**src/rtl/rf_access_ctrl.sv**
```systemverilog
// Purpose: command front end for the 8x8 flip-flop register array; tracks written entries.
// Latency: accept edge -> ISSUE -> CAPTURE -> RESP (rsp_valid in 3rd cycle); 4 cycles min per command.
// Backpressure: cmd_ready only in IDLE; RESP stalls with stable outputs until rsp_ready.
module rf_access_ctrl #(
  parameter int DATA_W = 8,
  parameter int ADDR_W = 3
) (
  input  logic              clk,
  input  logic              resetn,
  input  logic              cmd_valid,
  output logic              cmd_ready,
  input  logic              cmd_write,
  input  logic [ADDR_W-1:0] cmd_addr,
  input  logic [DATA_W-1:0] cmd_wdata,
  output logic              rsp_valid,
  input  logic              rsp_ready,
  output logic [DATA_W-1:0] rsp_data,
  output logic [1:0]        rsp_status,
  output logic              rf_wr,
  output logic              rf_rd,
  output logic [ADDR_W-1:0] rf_addr,
  output logic [DATA_W-1:0] rf_din,
  input  logic [DATA_W-1:0] rf_dout,
  input  logic              rf_error,
  output logic              busy
);

  localparam int DEPTH = 1 << ADDR_W;

  localparam logic [1:0] ST_OK    = 2'b00;
  localparam logic [1:0] ST_UNWR  = 2'b01;
  localparam logic [1:0] ST_RFERR = 2'b10;

  typedef enum logic [1:0] {IDLE, ISSUE, CAPTURE, RESP} state_t;

  state_t              state;
  logic                lat_write;
  logic [ADDR_W-1:0]   lat_addr;
  logic [DATA_W-1:0]   lat_wdata;
  logic [DEPTH-1:0]    wr_mask;

  // Ready is forced low while reset is asserted so nothing is taken during reset.
  assign cmd_ready = (state == IDLE) && resetn;
  assign busy      = (state != IDLE);

  // Command sequencer: strobes and response are registered so they are glitch-free.
  always_ff @(posedge clk or negedge resetn) begin
    if (!resetn) begin
      state      <= IDLE;
      lat_write  <= 1'b0;
      lat_addr   <= '0;
      lat_wdata  <= '0;
      wr_mask    <= '0;
      rsp_valid  <= 1'b0;
      rsp_data   <= '0;
      rsp_status <= ST_OK;
      rf_wr      <= 1'b0;
      rf_rd      <= 1'b0;
      rf_addr    <= '0;
      rf_din     <= '0;
    end else begin
      case (state)
        IDLE: begin
          if (cmd_valid) begin
            lat_write <= cmd_write;
            lat_addr  <= cmd_addr;
            lat_wdata <= cmd_wdata;
            // Exactly one strobe is raised for the single ISSUE cycle.
            rf_wr     <= cmd_write;
            rf_rd     <= !cmd_write;
            rf_addr   <= cmd_addr;
            rf_din    <= cmd_wdata;
            state     <= ISSUE;
          end
        end
        ISSUE: begin
          // The array acts on this edge; mark the entry as holding real data.
          rf_wr <= 1'b0;
          rf_rd <= 1'b0;
          if (lat_write) begin
            wr_mask[lat_addr] <= 1'b1;
          end
          state <= CAPTURE;
        end
        CAPTURE: begin
          // Array outputs are registered, so they are valid during this cycle.
          if (lat_write) begin
            rsp_data <= lat_wdata;
          end else if (wr_mask[lat_addr]) begin
            rsp_data <= rf_dout;
          end else begin
            rsp_data <= '0;
          end
          // An array error outranks the unwritten indication.
          if (rf_error) begin
            rsp_status <= ST_RFERR;
          end else if (!lat_write && !wr_mask[lat_addr]) begin
            rsp_status <= ST_UNWR;
          end else begin
            rsp_status <= ST_OK;
          end
          rsp_valid <= 1'b1;
          state     <= RESP;
        end
        RESP: begin
          if (rsp_ready) begin
            rsp_valid <= 1'b0;
            state     <= IDLE;
          end
        end
        default: begin
          state <= IDLE;
        end
      endcase
    end
  end

endmodule

```
**config.mk**
```make
export PLATFORM = ihp-sg13g2
export DESIGN_NAME = rf_access_ctrl
export DESIGN_NICKNAME = d
export VERILOG_FILES = /design/src/rtl/rf_access_ctrl.sv
export SDC_FILE = /design/constraint.sdc
export NUM_CORES = 1
export LEC_CHECK = 0
export BUFFER_PORTS_ARGS = -buffer_cell sg13g2_buf_4
export CORE_MARGIN = 24
export CORE_UTILIZATION = 56
export DETAILED_ROUTE_END_ITERATION = 8
export GPL_TIMING_DRIVEN = 0
export PLACE_DENSITY_LB_ADDON = 0.2
export SKIP_LAST_GASP = 1
export SYNTH_ARGS = -nofsm -noshare
export SYNTH_HDL_FRONTEND = slang
export SYNTH_SLANG_ARGS = --single-unit
export TNS_END_PERCENT = 100
```
**constraint.sdc**
```tcl
create_clock -name clk -period 2.5 [get_ports clk]
set_input_delay 0.125 -clock clk [delete_from_list [all_inputs] [get_ports clk]]
set_output_delay 0.125 -clock clk [all_outputs]
set_load 0.005 [all_outputs]
```
==> results of run 1 <==
worst register-to-register path, stage by stage, from the launching register on:
cell,delay (ps)
dfrbpq_1,270
nand2b_1,110
buf_4,100
buf_1,180
buf_4,150
buf_1,180
o21ai_1,120
a21o_1,120
power groups by stage:
stage,Clock (W),Combinational (W),Sequential [W]
after global routing,0.000296,0.000822,0.00125
after global placement,0,0.000683,0.00123
after detailed placement,0,0.000756,0.00123
after CTS,0.000274,0.000759,0.00122
after floorplan,0,0.000384,0.00120
final,0.000270,0.000748,0.00122
kinds of logic after synthesis:
logic type	share of synthesized area, %
AOI/OAI and AO/OA	14.01
buffers and inverters	5.617
DFF	58.33
muxes	8.766
and+or+nand+nor	13.27
final cells by class:
class / count / area share, %
clock buffer: 9 / 3.329
sequential: 35 / 43.69
clock inverter: 5 / 0.6935
multi-input combinational: 95 / 27.00
inverter: 14 / 1.942
timing repair buffer: 64 / 21.08
buffer: 7 / 2.265
metal layers:
metal / part of all wire, % / track usage [%]
Metal2: 53 / 17.93
Metal5: 0 / 0
Metal3: 42 / 9.326
Metal4: 5.0 / 0.3632
path summary, 6_finish.rpt:
kind,endpoint,depth (start not counted)
max in group asynchronous,rsp_data[1]$_DFFE_PN0P_,4
min in group asynchronous,wr_mask[5]$_DFFE_PN0P_,2
hold reg to reg,wr_mask[5]$_DFFE_PN0P_,1
setup / recovery,rsp_data[2]$_DFFE_PN0P_,7
setup reg to reg,rsp_data[2]$_DFFE_PN0P_,7
hold / removal,state[0]$_DFFE_PN0P_,2
per-stage QoR:
| stage | setup WS [ps] | instance area (um^2) | cells | hold WS [ps] | util, % |
|---|---|---|---|---|---|
| floorplan | 1590 | 2939 | 151 | 198.8 | - |
| global placement | 1481 | 3665 | 201 | 273.5 | 74.81 |
| detailed placement | 1190 | 3767 | 215 | 276.0 | 76.89 |
| CTS | 1149 | 3925 | 229 | 46.81 | 80.11 |
| global route | 1037 | 3925 | 229 | 28.51 | 80.11 |
| finish | 1152 | 3925 | 229 | 56.51 | 80.11 |
synth_stat cells (all sizes together):
master and instances:
a22oi 2, a21o 17, mux4 1, nor3 8
a21oi 1, mux2 12, nor2 3, a221oi 2
nand2 23, dfrbpq 35, nand2b 3, and2 3
or3 1, and4 2, buf 7, o21ai 15
nor2b 2, inv 14
state kept, by name, indices dropped and copies added (netlist names):
register	cells
lat_addr	3
lat_wdata	8
lat_write	1
rf_rd	1
rf_wr	1
rsp_data	8
rsp_status	2
rsp_valid	1
state	2
wr_mask	8
==> impl_metrics.yaml, run 1 <==
run_status:
  outcome: "completed"
floorplan:
  rows: 18
  taps: 0
  fp.coreArea_um2: 4899
  die_h_um: 120.5
  die_area_um2: 14510
  start_util_pct: 60.00
  ioPinCount: 51
  die-width_um: 120.5
clock_network:
  clkLatencyLatePin_ps: 220
  cts.sinks: 35
  cts_buffers: 9
  clk_path_buf_depth: 2
  cts.clk_slew.worst_paths_ps: 40
  postCtsSetupBuffers: 0
  cts-root-buf: "buf_4"
  h-tree-depth: 3
  cts_resized: 0
  hold_buffers: 0
  cts_tree: "built"
power_and_ir_drop:
  clkPwrFrac_pct: 12.0
  ir_worst_vdd_mv: 3.054
  combPwrFrac_pct: 33.4
  switching_power_w: 0.0005726
  power_w: 0.002240
  p_int_w: 0.001667
  seqPwrFrac_pct: 54.6
  p_leak_nw: 92.23
  powerDensity_nw_per_um2: 570.7
  switching_share_pct: 25.57
sta:
  skew_ps: 5.023
  finalHoldViolCount: 0
  drv_fanout: 0
  worst_pin_slew_ps: 237.2
  slew_headroom_pct: 90.54
  fin_crit_sh_pct: 53.90
  rsz0062_at_grt: "false"
  clock.fmax_mhz: 742.1
  slew_viol_final: 0
  fin_crit_ps: 1348
  setup_violations: 0
  setup_tns_ps: 0
worst_setup_path:
  worst_ep_required_time_ps: 2610
  end_kind: "flop"
  cp-start-kind: "flop"
  r2r_start: "state[0]$_DFFE_PN0P_"
  crit_buf_inv: 4
  crit_family: "buffers and inverters"
  cp_max_fo: 8
  critical_path.startpoint: "state[0]$_DFFE_PN0P_"
  cp_slowest_cell: "dfrbpq_1"
  cpPeakStageDelay_ps: 270
  cp_cell_sequence: "nand2b_1 > buf_4 > buf_1 > buf_4 > buf_1 > o21ai_1 > a21o_1"
  crit_arrival_ps: 1460
  path_class: "flop to flop"
  reg2reg_slack_ps: 1150
layout:
  nets: 251
  syn_to_final_growth_pct: 33.52
  num-fill-cells: 199
  layout_commonest_cell: "buf_4"
  seq_area_um2: 1715
  n_antenna_cell: 0
  drive_gt1_share_pct: 30.57
  final_cell_mix: "buf_4 (64), dfrbpq_1 (35), nand2_1 (22)"
  multi_input_area_um2: 1060
global_routing:
  grt_pass1_wl_um: 10010
  antenna_found_initial: 0
  grt_pass1_vias: 1392
  overflow: 0
  grt_use_total_pct: 6.635
  grt_max_degree: 9
worst_hold_path:
  worstHoldPathType: "primary input to flop"
  worstHoldStart: "rsp_ready"
run:
  maxCapViolations: 0
logic_synthesis:
  synth_area_leaders: "dfrbpq_1 (58%), a21o_1 (7.3%), mux2_1 (6.8%), nand2_1 (5.4%), o21ai_1 (4.6%)"
  ys_types: 23
  synth_top_area_share_pct: 58.33
  syn_nets: 176
  synth_area_per_cell_um2: 19.47
  yosys.area.top_type: "dfrbpq_1"
  synthCells: 151
  synth.ff_latch_count: 35
  syn_area_um2: 2939
  ys_warn_count: 1
  seq_area_frac_synth_pct: 58.33
routing:
  wl_um: 6542
  wl_metal4_um: 330
  dr.first_iter.drc_count: 111
  metal2Wirelength_um: 3449
  antenna_left: 0
  vias: 1369
  dr_wl_metal3_um: 2762
  dr.pass1.iters: 4
  drc: 0
  vias_per_cell: 5.978
  avgRoutedWirePerCell_um: 28.57
placement:
  hpwl_um: 5273
  gp_congestion: 0.5420
  io_buffers: 50
Power figures use the tool's default switching activity.
==> run 2: changes to the inputs <==
- CORE_UTILIZATION: 56 -> 52
- clock period: 2.5 -> 1.3 ns (I/O delays scaled with it)
==> run 2 against run 1 <==
Against the previous run: worst setup slack got worse by 1100 ps; clock-buffer cell count did not move; non-clock buffer count did not move; clock power rose by 93%; design area rose by 0.46%; die area rose by 4.6%; global-route usage fell by 0.38 points; flip-flop and latch count did not move; combinational power rose by 95%; critical path depth did not move; utilization fell by 6.8 points; critical endpoint is now rsp_data[1]$_DFFE_PN0P_.
==> impl_metrics.yaml, run 2 (synthesized netlist as in run 1, its figures left out) <==
worst_setup_path:
  reg2reg_slack_ps: 70
  cpPeakStageDelay_ps: 240
  crit_buf_inv: 4
  ff2ff_path_depth: 7
  crit_top_cell: "buf_4"
  cp_cell_sequence: "nand2b_1 > buf_4 > buf_1 > buf_4 > buf_2 > o21ai_1 > a21o_1"
  crit_arrival_ps: 1330
  r2r_start: "state[0]$_DFFE_PN0P_"
  worstReg2RegEnd: "rsp_data[1]$_DFFE_PN0P_"
  path_class: "flop to flop"
  crit_family: "buffers and inverters"
  worst_ep_required_time_ps: 1410
  cp_slowest_cell: "dfrbpq_2"
  cp_max_fo: 8
  end_kind: "flop"
  critical_path.startpoint: "state[0]$_DFFE_PN0P_"
  cp-start-kind: "flop"
clock_network:
  cts.sinks: 35
  clkLatencyLatePin_ps: 220
  h-tree-depth: 3
  cts-root-buf: "buf_4"
  cts.clk_slew.worst_paths_ps: 40
  clk_path_buf_depth: 2
  cts_tree: "built"
  cts_buffers: 9
  postCtsSetupBuffers: 0
routing:
  wl_um: 6558
  drc: 0
  metal2Wirelength_um: 3472
  dr.pass1.iters: 4
  dr.first_iter.drc_count: 100
  dr_wl_metal3_um: 2842
  avgRoutedWirePerCell_um: 28.64
  vias: 1388
  vias_per_cell: 6.061
  wl_metal4_um: 191
  antenna_left: 0
power_and_ir_drop:
  p_leak_nw: 119.0
  ir_worst_vdd_mv: 9.225
  power_w: 0.004338
  powerDensity_nw_per_um2: 1100
sta:
  fin_crit_sh_pct: 94.35
  skew_ps: 5.984
  finalHoldViolCount: 0
  setup_violations: 0
  slew_headroom_pct: 90.87
  rsz0062_at_grt: "false"
  drv_fanout: 0
  worst_slack_ps: 73.46
  fin_crit_ps: 1227
  clock.fmax_mhz: 815.3
  worst_pin_slew_ps: 228.9
  setup_tns_ps: 0
  slew_viol_final: 0
placement:
  gp_congestion: 0.5237
  io_buffers: 50
  hpwl_um: 5218
  dp_slack_ps: 2.333
floorplan:
  die_area_um2: 15170
  taps: 0
  ioPinCount: 51
  die_h_um: 123.2
  start_util_pct: 54.66
  die-width_um: 123.2
  fp.coreArea_um2: 5378
  rows: 19
layout:
  layout_commonest_cell: "buf_4"
  num-fill-cells: 246
  syn_to_final_growth_pct: 34.14
  final_cell_mix: "buf_4 (64), dfrbpq_1 (34), nand2_1 (22)"
  n_antenna_cell: 0
  drive_gt1_share_pct: 32.75
  reg_top3: "lat_wdata: 8 flops, rsp_data: 8 flops, wr_mask: 8 flops"
  nets: 251
worst_hold_path:
  worstHoldStart: "cmd_wdata[7]"
  whs_endpoint: "lat_wdata[7]$_DFFE_PN0P_"
  min_path_cells: 2
  worstHoldPathType: "primary input to flop"
global_routing:
  grt_max_degree: 9
  overflow: 0
  antenna_found_initial: 0
  grt_pass1_vias: 1421
  grt_use_total_pct: 6.256
  grt_pass1_wl_um: 10340
run:
  maxCapViolations: 0
run_status:
  outcome: "completed"
## run 2: changes by cell type in the layout (fill, tap and decap cells not counted)
cell and change:
buf_1 -5, buf_2 +4, dfrbpq_1 -1, dfrbpq_2 +1, dlygate4sd3_1 +1
## run 2: cell type report
| class | instances | area [um^2] | share of cell area, % |
|---|---|---|---|
| flip-flops and latches | 35 | 1716 | 43.53 |
| multi-input cells | 95 | 1060 | 26.88 |
| repair buffers | 64 | 843.7 | 21.40 |
| clock buffers | 9 | 130.6 | 3.313 |
| plain buffers | 7 | 88.91 | 2.255 |
| inverters | 14 | 76.20 | 1.933 |
| clock inverters | 5 | 27.22 | 0.6903 |
## run 2: stage by stage
step	hold WS [ps]	instance area (um^2)	utilization [%]	instances
2_1_floorplan	138.8	2939	-	151
6_report	36.21	3943	73.31	229
4_1_cts	26.22	3935	73.18	229
3_3_place_gp	218.6	3665	68.15	201
3_5_place_dp	220.0	3759	69.91	214
5_1_grt	7.234	3943	73.31	229
## run 2: what timing repair did
| item | CTS | global route |
|---|---|---|
| gates resized for setup | 1 | 4 |
| setup endpoints to repair | 7 | 9 |
| endpoints found under the hold margin | 1 | 0 |
| hold buffers | 1 | 0 |
## run 2: worst max path at each step
| stage | endpoint | slack, ps | cells past startpoint |
|---|---|---|---|
| 5_1_grt | rsp_data[6]$_DFFE_PN0P_ | 4 | 7 |
| 3_5_place_dp | rsp_data[6]$_DFFE_PN0P_ | 2 | 7 |
| 6_report | rsp_data[1]$_DFFE_PN0P_ | 70 | 7 |
| 4_1_cts | rsp_data[4]$_DFFE_PN0P_ | 4 | 7 |
| 3_3_place_gp | rsp_data[1]$_DFFE_PN0P_ | 300 | 5 |
| 2_1_floorplan | rsp_data[5]$_DFFE_PN0P_ | 390 | 5 |
## run 2: where the power goes
part	internal (W)	switching, W
logic	0.000852	0.000612
registers	0.00211	0.000242
clock network	0.000265	0.000256
## run 2: routing by layer
layer | vias up | share of wire (%) | track usage, %
Metal2 | 657 | 53 | 16.94
Metal3 | 32 | 43 | 9.045
Metal5 | - | 0.79 | 0
Metal1 | 695 | - | -
Metal4 | 4 | 2.9 | 0
## run 2: worst reg2reg max path, stage delays in order (launching register included)
cell and delay [ps]:
dfrbpq_2 240, nand2b_1 100, buf_4 100, buf_1 160, buf_4 150, buf_2 140
o21ai_1 110, a21o_1 120
